`config.mk`:
```
export PLATFORM = ihp-sg13g2
export DESIGN_NAME = btn_debounce_blip
export DESIGN_NICKNAME = d
export VERILOG_FILES = /design/src/rtl/btn_debounce_blip.sv
export SDC_FILE = /design/constraint.sdc
export NUM_CORES = 1
export LEC_CHECK = 0
export BUFFER_PORTS_ARGS = -buffer_cell sg13g2_buf_2
export CORE_MARGIN = 25
export CORE_UTILIZATION = 60
export CTS_CLUSTER_SIZE = 8
export DETAILED_ROUTE_END_ITERATION = 16
export HOLD_SLACK_MARGIN = 0.12
export MAX_ROUTING_LAYER = Metal4
export PLACE_DENSITY = 0.82
export SYNTH_ARGS = -nofsm -noshare
export SYNTH_HDL_FRONTEND = slang
export SYNTH_SLANG_ARGS = --single-unit
export TNS_END_PERCENT = 20
```
`constraint.sdc`:
```
create_clock -name Clk100M -period 1.7 [get_ports Clk100M]
set_input_delay 0.51 -clock Clk100M [delete_from_list [all_inputs] [get_ports Clk100M]]
set_output_delay 0.51 -clock Clk100M [all_outputs]
set_load 0.005 [all_outputs]
```
`src/rtl/btn_debounce_blip.sv`:
```
`default_nettype none
// ============================================================================
//  Module   : btn_debounce_blip
//  Purpose  : Multi-channel push-button conditioner. Each channel has a
//             2-flop synchroniser, a counter debouncer, a registered debounced
//             level, a one-cycle press pulse and a one-cycle release pulse.
//  Revision : 1.0  initial release
// ----------------------------------------------------------------------------
//  Ports
//    Clk100M       in   1        system clock, rising edge
//    Rst           in   1        asynchronous reset, active high
//    btn_raw       in   NUM_BTN  raw asynchronous button levels (1 = pressed)
//    btn_level     out  NUM_BTN  debounced level
//    btn_blip      out  NUM_BTN  one-cycle pulse on accepted press
//                                (plus hold-to-repeat pulses when enabled)
//    btn_rel_blip  out  NUM_BTN  one-cycle pulse on accepted release
//  Build option
//    BTN_AUTOREPEAT_EN  when defined, a held button emits repeat press pulses
//                       REPEAT_DELAY cycles after the press pulse and every
//                       REPEAT_PERIOD cycles after that until release.
// ============================================================================
module btn_debounce_blip #(
    parameter int NUM_BTN         = 2,
    parameter int DEBOUNCE_CYCLES = 1000000,
    parameter int REPEAT_DELAY    = 50000000,
    parameter int REPEAT_PERIOD   = 10000000
) (
    input  logic               Clk100M,
    input  logic               Rst,
    input  logic [NUM_BTN-1:0] btn_raw,
    output logic [NUM_BTN-1:0] btn_level,
    output logic [NUM_BTN-1:0] btn_blip,
    output logic [NUM_BTN-1:0] btn_rel_blip
);

    localparam int CNT_W = (DEBOUNCE_CYCLES > 1) ? $clog2(DEBOUNCE_CYCLES) : 1;
    localparam logic [CNT_W-1:0] CNT_LAST = CNT_W'(DEBOUNCE_CYCLES - 1);

    localparam bit PARAMS_OK = (NUM_BTN >= 1) && (DEBOUNCE_CYCLES >= 1) &&
                               (REPEAT_DELAY >= 2) && (REPEAT_PERIOD >= 1);

    // Reject illegal configurations at elaboration.
    if (!PARAMS_OK) begin : g_param_err
        $error("btn_debounce_blip: illegal parameter value");
    end

`ifdef BTN_AUTOREPEAT_EN
    localparam int RMAX = (REPEAT_DELAY > REPEAT_PERIOD) ? REPEAT_DELAY : REPEAT_PERIOD;
    localparam int RC_W = $clog2(RMAX);
    localparam logic [RC_W-1:0] DELAY_LAST  = RC_W'(REPEAT_DELAY - 1);
    localparam logic [RC_W-1:0] PERIOD_LAST = RC_W'(REPEAT_PERIOD - 1);
`endif

    for (genvar i = 0; i < NUM_BTN; i++) begin : g_chan
        logic             s1_q, s2_q;
        logic [CNT_W-1:0] cnt_q, cnt_d;
        logic             level_q, level_d;
        logic             blip_q, blip_d;
        logic             rel_q, rel_d;
        logic             accept;

        always_comb begin
            cnt_d   = cnt_q;
            level_d = level_q;
            accept  = 1'b0;
            if (s2_q == level_q) begin
                cnt_d = '0;
            end else if (cnt_q == CNT_LAST) begin
                accept  = 1'b1;
                level_d = s2_q;
                cnt_d   = '0;
            end else begin
                cnt_d = cnt_q + 1'b1;
            end
        end

`ifdef BTN_AUTOREPEAT_EN
        // rcnt_q = {phase, count}: phase 0 times the initial delay, phase 1
        // times each subsequent repeat period.
        logic [RC_W:0] rcnt_q, rcnt_d;
        logic          rep_fire;

        always_comb begin
            rcnt_d   = rcnt_q;
            rep_fire = 1'b0;
            if (!level_q || accept) begin
                rcnt_d = '0;
            end else if (rcnt_q[RC_W-1:0] == (rcnt_q[RC_W] ? PERIOD_LAST : DELAY_LAST)) begin
                rep_fire = 1'b1;
                rcnt_d   = {1'b1, {RC_W{1'b0}}};
            end else begin
                rcnt_d = rcnt_q + 1'b1;
            end
        end

        // A release edge (accept while level_q=1) suppresses any coincident repeat.
        assign blip_d = (accept & ~level_q) | (rep_fire & ~accept);

        always_ff @(posedge Clk100M or posedge Rst) begin
            if (Rst) rcnt_q <= '0;
            else     rcnt_q <= rcnt_d;
        end
`else
        assign blip_d = accept & ~level_q;
`endif
        assign rel_d = accept & level_q;

        always_ff @(posedge Clk100M or posedge Rst) begin
            if (Rst) begin
                s1_q    <= 1'b0;
                s2_q    <= 1'b0;
                cnt_q   <= '0;
                level_q <= 1'b0;
                blip_q  <= 1'b0;
                rel_q   <= 1'b0;
            end else begin
                s1_q    <= btn_raw[i];
                s2_q    <= s1_q;
                cnt_q   <= cnt_d;
                level_q <= level_d;
                blip_q  <= blip_d;
                rel_q   <= rel_d;
            end
        end

        assign btn_level[i]    = level_q;
        assign btn_blip[i]     = blip_q;
        assign btn_rel_blip[i] = rel_q;
    end

endmodule
`default_nettype wire

```
=== Word-level counts from Yosys, hierarchy flattened ===
Index checks and enable logic that the tools add are counted.

* Eq/ne operators: 4
* Bitwise gates (word level): 8
* Mux-type cells: 8
* Reduce and logical (&&, ||, !) cells: 2
* $add $sub $neg: 2

{| class="wikitable"
|+ Operator list
! cell !! number
|-
| $mux 20 || 4
|-
| $add 20x1->20 const B || 2
|-
| $eq 20x20->1 const B || 2
|-
| $and 1x1->1 || 4
|-
| $mux 1 || 4
|-
| $not 1->1 || 4
|-
| $reduce_and 2->1 || 2
|-
| $eq 1x1->1 || 2
|}

* Bits in registers: 50
* Word-level logic and storage cells: 36
* Output and inout port bits: 6
* Bits of input ports: 4

=== Logic depth before layout (Yosys ltp) ===
Gate-level depths: netlist of the first run.

* Depth after elaboration: 4
* Mapped depth: 5
* Depth with buffers taken out: 4

=== Least setup slack after synthesis of the first run ===
Ideal clock, no wire load.

* Path type: reg-to-reg
* From: register g_chan[0].cnt_q[1]
* To: register g_chan[0].cnt_q[17]
* Arrival: 1,062 ps
* Path slack: 500 ps
* Stages on the path, launching flop included: 6
* Required time: 1,562 ps
* Period minus slack after synthesis: 1,200 ps
* Path buffers: 1
* Library setup time: 138 ps
* Path through: dfrbpq_1 > nand4_1 > buf_2 > nor4_1 > mux2_1 > nor4_1

* Longest elaborated chain between the ends: 3
* Elaborated cells between the ends (all ways): 4
* Classes of those cells: 1 x add/sub; 1 x eq/ne; 2 x mux

{| class="wikitable"
|+ Ends and longest elaborated chain
! element !! RTL line !! text
|-
| from (decl) || 56 || <nowiki>logic [CNT_W-1:0] cnt_q, cnt_d;</nowiki>
|-
| from (signal assigned) || 119 || <nowiki>cnt_q <= cnt_d;</nowiki>
|-
| $add 20x1->20 or $eq 20x20->1 (tied branches) || 73, 68 ||
|-
| $mux 20 (*) || 68 || <nowiki>end else if (cnt_q == CNT_LAST) begin</nowiki>
|-
| $mux 20 (*) || 66 || <nowiki>if (s2_q == level_q) begin</nowiki>
|-
| net g_chan[0].cnt_d[17] || 56 ||
|}

Mark *: on every way through the listed nets, which the timed path passes. The rest lies on a longest branch.
A chain may end at the register's enable or synchronous reset.

=== Worst setup path after layout of the first run ===
* From: register g_chan[0].cnt_q[7]
* To: register g_chan[0].cnt_q[19]

The elaborated chain is that of the path after synthesis.

==> results of run 1 <==
[cells by family after synthesis]
logic type      count (synthesis)  synth area share
xor+xnor                       31             0.102
buf+inv                        33            0.0473
flops                          50             0.556
simple gates                  116             0.245
compound gates                 14            0.0296
mux                             5            0.0206
[per-layer routing]
layer / up-vias / part of all wire / track usage
Metal3: 26 / 0.47 / 0.0740
Metal1: 926 / - / -
Metal2: 783 / 0.52 / 0.117
Metal4: 0 / 0.018 / 0
Metal5: - / 0 / -
[worst min path at each step]
| stage | start | depth (start not counted) | slack (ns) | endpoint |
|---|---|---|---|---|
| 3_5_place_dp | g_chan[0].s1_q | 0 | 0.19 | g_chan[0].s2_q |
| 6_report | g_chan[0].s1_q | 0 | 0.20 | g_chan[0].s2_q |
| 4_1_cts | g_chan[0].s1_q | 0 | 0.20 | g_chan[0].s2_q |
| 5_1_grt | g_chan[0].s1_q | 0 | 0.20 | g_chan[0].s2_q |
| 2_1_floorplan | g_chan[0].s1_q | 0 | 0.18 | g_chan[0].s2_q |
| 3_3_place_gp | g_chan[0].s1_q | 0 | 0.19 | g_chan[0].s2_q |
[metrics by stage]
step | hold WS [ns] | cell area [um^2]
6_report | 0.198 | 4660
3_3_place_gp | 0.186 | 4500
5_1_grt | 0.202 | 4660
3_5_place_dp | 0.187 | 4500
4_1_cts | 0.201 | 4660
2_1_floorplan | 0.184 | 4410
[sequential cells by signal (all words and copies together) (netlist names)]
name,cells
g_chan.rel_q,2
g_chan.cnt_q,40
g_chan.blip_q,2
g_chan.s1_q,2
g_chan.level_q,2
g_chan.s2_q,2
[synth_stat cells, drive strengths merged, types with 7 or more instances]
cell    count  area share
dfrbpq     50        0.56
nor2       35       0.058
xnor2      22       0.072
inv        20       0.025
nand4      16       0.040
nor3       16       0.035
buf        13       0.023
nand3      10       0.021
nand2       9       0.015
nor4        9       0.022
xor2        9       0.030
a21oi       7       0.014
[final cells by class]
class	count	area share
Sequential cell	50	0.525
Multi-Input combinational cell	166	0.375
Timing Repair Buffer	23	0.0416
Clock buffer	9	0.0280
Inverter	20	0.0233
Clock inverter	6	0.00700
[power groups by stage]
stage               logic (mW)  registers [mW]  clock network (mW)
finish                  0.0423            1.61               0.440
global route            0.0475            1.61               0.503
CTS                     0.0429            1.61               0.461
detailed placement      0.0423            1.63                   0
global placement        0.0414            1.63                   0
floorplan               0.0275            1.63                   0
==> impl_metrics.env, run 1 <==
export IMPL_unrepaired_setup_endpoints_after_global_routing="false"
export IMPL_max_slew_margin_rel=0.857
export IMPL_r2r_start="g_chan[0].cnt_q[7]"
export IMPL_final_seq_area_um2=2450
export IMPL_setup_total_neg_slack_ns=0
export IMPL_remaining_drc_errors=0
export IMPL_setup_viol=0
export IMPL_dr_total_vias=1735
export IMPL_dp_slack_ns=0.359
export IMPL_dr_wl_metal4_um=107
export IMPL_worstSetupEndpoint="g_chan[0].cnt_q[19]"
export IMPL_avgRoutedWirePerCell_um=21.3
export IMPL_cp_top_family="simple AND/OR/NAND/NOR gates"
export IMPL_powerDensity_nw_per_um2=449
export IMPL_synth_ff_type="sg13g2_dfrbpq_1"
export IMPL_p_seq_frac=0.770
export IMPL_final_min_period_over_clock_period=0.792
export IMPL_hp_class="reg -> reg"
export IMPL_synth_yosys_seq_area_share=0.556
export IMPL_numPortBuffers=9
export IMPL_sw_frac_of_total=0.131
export IMPL_combinationalPowerShare=0.020
export IMPL_timing_final_hold_violations=0
export IMPL_criticalPathCategory="reg -> reg"
export IMPL_core_rowCount=22
export IMPL_max_slew_worst_pin_slew_ns=0.358
export IMPL_worst_path_buf_inv=1
export IMPL_cpPeakStageDelay_ns=0.34
export IMPL_clkTransAtPathRegs_ns=0.05
export IMPL_route_metal3_wl_um=2720
export IMPL_postSynthAreaPerCell_um2=17.7
export IMPL_cts_num_sinks=50
export IMPL_cp_data_arrival_time_ns=1.43
export IMPL_ant_nets=0
export IMPL_top_fanout_value_on_the_critical_path=8
export IMPL_multi_input_area_um2=1750
export IMPL_floorplan_core_area_um2=7070
export IMPL_cts_root_buf="sg13g2_buf_4"
export IMPL_layout_setup_ws_ns=0.353
export IMPL_cts_root_to_sink_buffers=2
export IMPL_routabilityCongestion=0.619
export IMPL_post_cts_resized=0
export IMPL_netlist_area_um2=4410
export IMPL_drt_pass1_iter_count=4
export IMPL_cell_internal_pwr_mw=1.82
export IMPL_synth_yosys_warnings=1
export IMPL_most_common_cell_after_layout_fill_and_taps_aside="sg13g2_dfrbpq_1"
export IMPL_boundaryPins=10
export IMPL_p_clk_frac=0.210
export IMPL_timing_critical_path_cells="nand4_1 -> buf_1 -> nor4_1 -> mux2_1 -> nor4_1"
export IMPL_tritoncts_clock_tree="done"
export IMPL_cts_buffers=9
export IMPL_ys_seq_elements=50
export IMPL_leakagePower_nw=173
export IMPL_timing_critical_path_from="g_chan[0].cnt_q[7]"
export IMPL_post_route_cells_drive_above_1_share=0.0912
export IMPL_wl_um=5830
export IMPL_max_cap_violations=0
export IMPL_tapcells_inserted=0
export IMPL_detail_route_vias_per_cell=6.33
export IMPL_layout_filler_cells=327
export IMPL_dp_cells=259
export IMPL_half_perimeter_wire_length_of_the_detailed_placement_result_um=4410
export IMPL_most_frequent_cells_in_the_layout="sg13g2_dfrbpq_1 (50), sg13g2_nor2_1 (35), sg13g2_inv_1 (26)"
export IMPL_total_power_mw=2.09
export IMPL_cts_post_setup_buffers_inserted=0
export IMPL_wl_metal2_um=3000
export IMPL_post_route_util=0.660
export IMPL_timing_final_max_slew_violations=0
export IMPL_synthCells=249
export IMPL_die_area_um2=18400
export IMPL_die_height_um=136
export IMPL_first_global_vias=1748
export IMPL_cp_common_cell="sg13g2_nor4_1"
export IMPL_crit_slowest_cell="sg13g2_nor4_1"
export IMPL_synth_lib_cells_used_distinct=25
export IMPL_holdBufCountCts=0
export IMPL_status="finished, final reports clean"
export IMPL_fin_worst_skew_ns=0.00507
export IMPL_grt_pass1_wl_um=9660
export IMPL_vdd_ir_drop_max_uv=2990
export IMPL_h_tree_depth=3
export IMPL_end_kind="flop"
export IMPL_final_cell_count_no_fill=274
export IMPL_syn_nets=253
export IMPL_max_clock_freq_mhz=742
export IMPL_insertion_delay_ns=0.23
export IMPL_grt_use_total=0.0647
export IMPL_initial_antenna_violation_count=0
export IMPL_antennaDiodeCount=0
export IMPL_final_net_count=274
export IMPL_switching_power_uw=274
export IMPL_dr_first_iter_drc_count=109
export IMPL_worstPathRequired_ns=1.78
export IMPL_critical_path_startpoint_type="flop"
export IMPL_die_w_um=136
export IMPL_drv_fanout=0
export IMPL_overflow_left_after_global_routing=0
export IMPL_timing_reg2reg_worst_path_depth=5
export IMPL_initial_utilization=0.624
export IMPL_cp_num_cells=5
export IMPL_r2r_slack_ns=0.35
export IMPL_timing_rr_end="g_chan[0].cnt_q[19]"
export IMPL_grt_start_max_net_pins=9
export IMPL_finalWorstPathRequiredPeriod_ns=1.35
export IMPL_synthToLayoutAreaGrowth_pct=5.85
Power figures use the tool's default switching activity.
==> run 2: changes to the inputs <==
clock period = 1.4 ns   (was 1.7 ns; I/O delays follow)
==> run 2 against run 1 <==
Routed wire length is 1.4% higher. Clock-buffer cell count unchanged. Via count is 1.2% higher. Global-route usage barely moved. First-iteration DRC count is 27% lower. Register-to-register slack worse by 0.23 ns. Clock skew increased by 0.0013 ns. Die area did not move. Sequential power grew 22%. Non-clock buffer count grew 7. Combinational power is 24% higher. Critical path type unchanged.
==> impl_metrics.env, run 2 (same netlist as run 1, synthesis figures left out) <==
export IMPL_layout_filler_cells=332
export IMPL_cts_num_sinks=50
export IMPL_cts_buffers=9
export IMPL_wl_um=5910
export IMPL_max_clock_freq_mhz=784
export IMPL_powerDensity_nw_per_um2=541
export IMPL_initial_antenna_violation_count=0
export IMPL_clkTransAtPathRegs_ns=0.05
export IMPL_h_tree_depth=3
export IMPL_core_rowCount=22
export IMPL_end_kind="flop"
export IMPL_placed_area_um2=4550
export IMPL_setup_total_neg_slack_ns=0
export IMPL_cp_common_cell="sg13g2_nor4_1"
export IMPL_largest_register_ffs=40
export IMPL_dp_cells=266
export IMPL_grt_start_max_net_pins=9
export IMPL_criticalPathCategory="reg -> reg"
export IMPL_final_min_period_over_clock_period=0.911
export IMPL_half_perimeter_wire_length_of_the_detailed_placement_result_um=4400
export IMPL_grt_use_total=0.0649
export IMPL_most_frequent_cells_in_the_layout="sg13g2_dfrbpq_1 (50), sg13g2_nor2_1 (35), sg13g2_inv_1 (25)"
export IMPL_hp_class="reg -> reg"
export IMPL_final_net_count=281
export IMPL_unrepaired_setup_endpoints_after_global_routing="false"
export IMPL_detail_route_vias_per_cell=6.25
export IMPL_final_seq_area_um2=2450
export IMPL_top_fanout_value_on_the_critical_path=6
export IMPL_largest_register="g_chan.cnt_q"
export IMPL_dr_total_vias=1756
export IMPL_grt_pass1_wl_um=9970
export IMPL_overflow_left_after_global_routing=0
export IMPL_vdd_ir_drop_max_uv=4280
export IMPL_timing_final_max_slew_violations=0
export IMPL_routabilityCongestion=0.608
export IMPL_leakagePower_nw=167
export IMPL_multi_input_area_um2=1760
export IMPL_max_slew_margin_rel=0.861
export IMPL_critical_path_startpoint_type="flop"
export IMPL_remaining_drc_errors=0
export IMPL_cp_data_arrival_time_ns=1.36
export IMPL_drt_pass1_iter_count=4
export IMPL_boundaryPins=10
export IMPL_cts_root_buf="sg13g2_buf_4"
export IMPL_tapcells_inserted=0
export IMPL_layout_setup_ws_ns=0.124
export IMPL_timing_critical_path_cells="nand4_1 -> nor4_1 -> mux2_1 -> nor4_1"
export IMPL_dp_slack_ns=0.109
export IMPL_status="finished, final reports clean"
export IMPL_numPortBuffers=9
export IMPL_antennaDiodeCount=0
export IMPL_cts_post_setup_buffers_inserted=0
export IMPL_most_common_cell_after_layout_fill_and_taps_aside="sg13g2_dfrbpq_1"
export IMPL_dr_first_iter_drc_count=80
export IMPL_die_area_um2=18400
export IMPL_crit_slowest_cell="sg13g2_nor4_1"
export IMPL_ant_nets=0
export IMPL_die_height_um=136
export IMPL_setup_viol=0
export IMPL_worstPathRequired_ns=1.48
export IMPL_die_w_um=136
export IMPL_synthToLayoutAreaGrowth_pct=7.16
export IMPL_floorplan_core_area_um2=7070
export IMPL_avgRoutedWirePerCell_um=21.0
export IMPL_max_slew_worst_pin_slew_ns=0.348
export IMPL_insertion_delay_ns=0.23
export IMPL_tritoncts_clock_tree="done"
export IMPL_holdBufCountCts=0
export IMPL_final_cell_count_no_fill=281
export IMPL_drv_fanout=0
export IMPL_cts_root_to_sink_buffers=2
export IMPL_finish_instance_area_um2=4720
export IMPL_first_global_vias=1788
export IMPL_post_route_cells_drive_above_1_share=0.0854
export IMPL_timing_final_hold_violations=0
export IMPL_max_cap_violations=0
export IMPL_initial_utilization=0.624
export IMPL_fin_worst_skew_ns=0.00641
export IMPL_final_hold_worst_slack_ns=0.198
export IMPL_cpPeakStageDelay_ns=0.29
export IMPL_finalWorstPathRequiredPeriod_ns=1.28
-- run 2: per-layer routing --
layer   wire length (um)  vias up  GRT usage  share of wire
Metal4               144        0          0          0.024
Metal1                 -      941          -              -
Metal2              3160      774      0.118           0.53
Metal5                 0        -          -              0
Metal3              2610       41     0.0738           0.44
-- run 2: critical path: cells and delay by family (launching register included) --
family / cells / cell delay, ns
AND/OR/NAND/NOR: 3 / 0.66
flip-flops: 1 / 0.25
multiplexers: 1 / 0.22
-- run 2: final cells by class --
class                      count  share of cell area
clock buffer                   9              0.0277
clock inverter                 6             0.00692
inverter                      20              0.0234
multi-input combinational    166               0.373
sequential                    50               0.519
timing repair buffer          30              0.0507
-- run 2: repair_timing --
item	CTS	global route
resized for setup	0	1
endpoints found under the hold margin	0	0
setup endpoints to repair	0	1
-- run 2: power breakdown --
part	internal (mW)	switching, mW
Clock	0.250	0.298
Combinational	0.0176	0.0349
Sequential	1.94	0.0135
-- run 2: worst paths after layout --
check | startpoint | end | slack (ns) | cells past startpoint
setup / recovery | g_chan[0].cnt_q[0] | g_chan[0].cnt_q[17] | 0.12 | 4
hold / removal | g_chan[1].s1_q | g_chan[1].s2_q | 0.20 | 0
setup reg to reg | g_chan[0].cnt_q[0] | g_chan[0].cnt_q[17] | 0.12 | 4
hold reg to reg | g_chan[1].s1_q | g_chan[1].s2_q | 0.20 | 0
max in group asynchronous | Rst | g_chan[1].s2_q | 0.58 | 4
min in group asynchronous | Rst | g_chan[1].blip_q | 0.44 | 2
-- run 2: per-stage QoR --
stage	utilization	total power, mW
detailed placement	0.644	2.03
finish	0.668	2.56
global placement	0.644	2.03
global route	0.668	2.63
CTS	0.667	2.57
floorplan	-	2.01
==> run 3: changes to the inputs <==
CORE_UTILIZATION = 54   (was 60)
PLACE_DENSITY = 0.78   (was 0.82)
clock period = 1.1 ns   (was 1.4 ns; I/O delays follow)
==> run 3 against run 2 <==
The run now ends with negative setup slack unresolved. Critical path depth is 2 higher. Worst hold slack worse by 0.020 ns. Clock power is 29% higher. Cell count is 12% higher. Global-route usage is 0.11 points lower. Clock-buffer cell count stayed put. Sequential share of layout area is 4.1 points lower. Flip-flop and latch count stayed put. Critical path type unchanged. Highest routed layer unchanged.
==> impl_metrics.env, run 3 (same netlist as run 1, synthesis figures left out) <==
export IMPL_initial_antenna_violation_count=0
export IMPL_most_frequent_cells_in_the_layout="sg13g2_dfrbpq_1 (45), sg13g2_buf_1 (36), sg13g2_nor2_1 (35)"
export IMPL_post_route_cells_drive_above_1_share=0.178
export IMPL_timing_reg2reg_worst_path_depth=6
export IMPL_route_metal3_wl_um=2910
export IMPL_failed_checks="negative setup slack"
export IMPL_final_min_period_over_clock_period=1.00
export IMPL_cts_num_sinks=50
export IMPL_worstPathRequired_ns=1.19
export IMPL_cts_root_buf="sg13g2_buf_4"
export IMPL_max_cap_violations=0
export IMPL_grt_pass1_wl_um=10400
export IMPL_dr_wl_metal4_um=139
export IMPL_cp_data_arrival_time_ns=1.20
export IMPL_cts_root_to_sink_buffers=2
export IMPL_first_global_vias=1869
export IMPL_dr_first_iter_drc_count=262
export IMPL_layout_filler_cells=378
export IMPL_end_kind="flop"
export IMPL_core_rowCount=23
export IMPL_hp_class="in -> reg"
export IMPL_grt_start_max_net_pins=9
export IMPL_tapcells_inserted=0
export IMPL_die_w_um=140
export IMPL_antennaDiodeCount=0
export IMPL_cp_num_cells=6
export IMPL_dr_total_vias=1858
export IMPL_final_hold_worst_slack_ns=0.179
export IMPL_dp_cells=293
export IMPL_wl_um=6460
export IMPL_largest_register="g_chan.cnt_q"
export IMPL_route_top_layer_used="Metal4"
export IMPL_final_seq_area_um2=2460
export IMPL_detail_route_vias_per_cell=5.92
export IMPL_crit_slowest_cell="sg13g2_dfrbpq_2"
export IMPL_drt_pass1_iter_count=4
export IMPL_tritoncts_clock_tree="done"
export IMPL_fin_worst_skew_ns=0.00304
export IMPL_max_slew_worst_pin_slew_ns=0.348
export IMPL_routabilityCongestion=0.601
export IMPL_remaining_drc_errors=0
export IMPL_leakagePower_nw=191
export IMPL_overflow_left_after_global_routing=0
export IMPL_min_path_cells=1
export IMPL_criticalPathCategory="reg -> reg"
export IMPL_max_clock_freq_mhz=905
export IMPL_wl_metal2_um=3410
export IMPL_powerDensity_nw_per_um2=637
export IMPL_worst_path_buf_inv=2
export IMPL_final_cell_count_no_fill=314
export IMPL_floorplan_core_area_um2=7800
export IMPL_max_slew_margin_rel=0.861
export IMPL_synthToLayoutAreaGrowth_pct=16.7
export IMPL_cp_top_family="simple AND/OR/NAND/NOR gates"
export IMPL_layout_setup_ws_ns=-0.00448
export IMPL_final_net_count=314
export IMPL_insertion_delay_ns=0.23
export IMPL_timing_final_max_slew_violations=0
export IMPL_clkTransAtPathRegs_ns=0.05
export IMPL_cts_buffers=9
export IMPL_most_common_cell_after_layout_fill_and_taps_aside="sg13g2_dfrbpq_1"
export IMPL_multi_input_area_um2=1860
export IMPL_finalWorstPathRequiredPeriod_ns=1.10
export IMPL_boundaryPins=10
export IMPL_top_fanout_value_on_the_critical_path=3
export IMPL_holdBufCountCts=0
export IMPL_unrepaired_setup_endpoints_after_global_routing="true"
export IMPL_timing_critical_path_cells="nand4_1 -> buf_2 -> nor4_2 -> buf_2 -> mux2_1 -> nor4_2"
export IMPL_setup_viol=1
export IMPL_finish_instance_area_um2=5140
export IMPL_drv_fanout=0
export IMPL_placed_area_um2=4780
export IMPL_critical_path_startpoint_type="flop"
export IMPL_numPortBuffers=9
export IMPL_initial_utilization=0.565
export IMPL_grt_use_total=0.0638
export IMPL_status="finished, violations left"
export IMPL_h_tree_depth=3
export IMPL_die_area_um2=19700
export IMPL_half_perimeter_wire_length_of_the_detailed_placement_result_um=4630
export IMPL_timing_final_hold_violations=0
export IMPL_die_height_um=140
export IMPL_cpPeakStageDelay_ns=0.20
export IMPL_vdd_ir_drop_max_uv=4470
export IMPL_largest_register_ffs=40
export IMPL_ant_nets=0
export IMPL_avgRoutedWirePerCell_um=20.6
-- run 3: worst reg2reg max path: stages, from the launching register on --
cell             delay, ns
sg13g2_dfrbpq_2       0.20
sg13g2_nand4_1        0.12
sg13g2_buf_2          0.11
sg13g2_nor4_2         0.13
sg13g2_buf_2          0.12
sg13g2_mux2_1         0.17
sg13g2_nor4_2         0.12
-- run 3: cell type report --
cell class              count  share of cell area
inverters                  20              0.0215
clock buffers               9              0.0254
repair buffers             63               0.106
clock inverters             6             0.00635
multi-input cells         166               0.362
flip-flops and latches     50               0.478
-- run 3: layer usage --
metal	global-route usage	vias up
Metal5	-	-
Metal4	0	0
Metal3	0.0744	34
Metal2	0.114	817
Metal1	-	1007
-- run 3: worst paths after layout --
path,start,to,slack [ns]
max in group asynchronous,Rst,g_chan[0].cnt_q[11],0.43
min reg2reg,g_chan[0].s1_q,g_chan[0].s2_q,0.20
max,g_chan[0].cnt_q[0],g_chan[0].cnt_q[19],-0.004
min in group asynchronous,Rst,g_chan[0].cnt_q[16],0.38
max reg2reg,g_chan[0].cnt_q[0],g_chan[0].cnt_q[19],-0.004
min,btn_raw[0],g_chan[0].s1_q,0.18
-- run 3: metrics by stage --
stage	setup TNS [ns]	utilization	worst slack, ns	total power, mW
2_1_floorplan	-0.275	-	-0.100	2.56
3_3_place_gp	-0.00108	0.612	-0.00108	2.60
3_5_place_dp	-0.0567	0.612	-0.0378	2.60
4_1_cts	-0.00785	0.636	-0.00785	3.29
5_1_grt	-0.425	0.659	-0.0731	3.37
6_report	-0.00448	0.659	-0.00448	3.28
-- run 3: power by group --
part	switching [mW]	internal, mW	total [mW]
registers	0.00933	2.47	2.48
clock network	0.387	0.318	0.705
logic	0.0561	0.0334	0.0895
-- run 3: timing repair --
item | CTS | global route
pin swaps | 2 | 12
setup buffers | 1 | 6
gates resized for setup | 2 | 26
endpoints found under the setup margin | 3 | 24
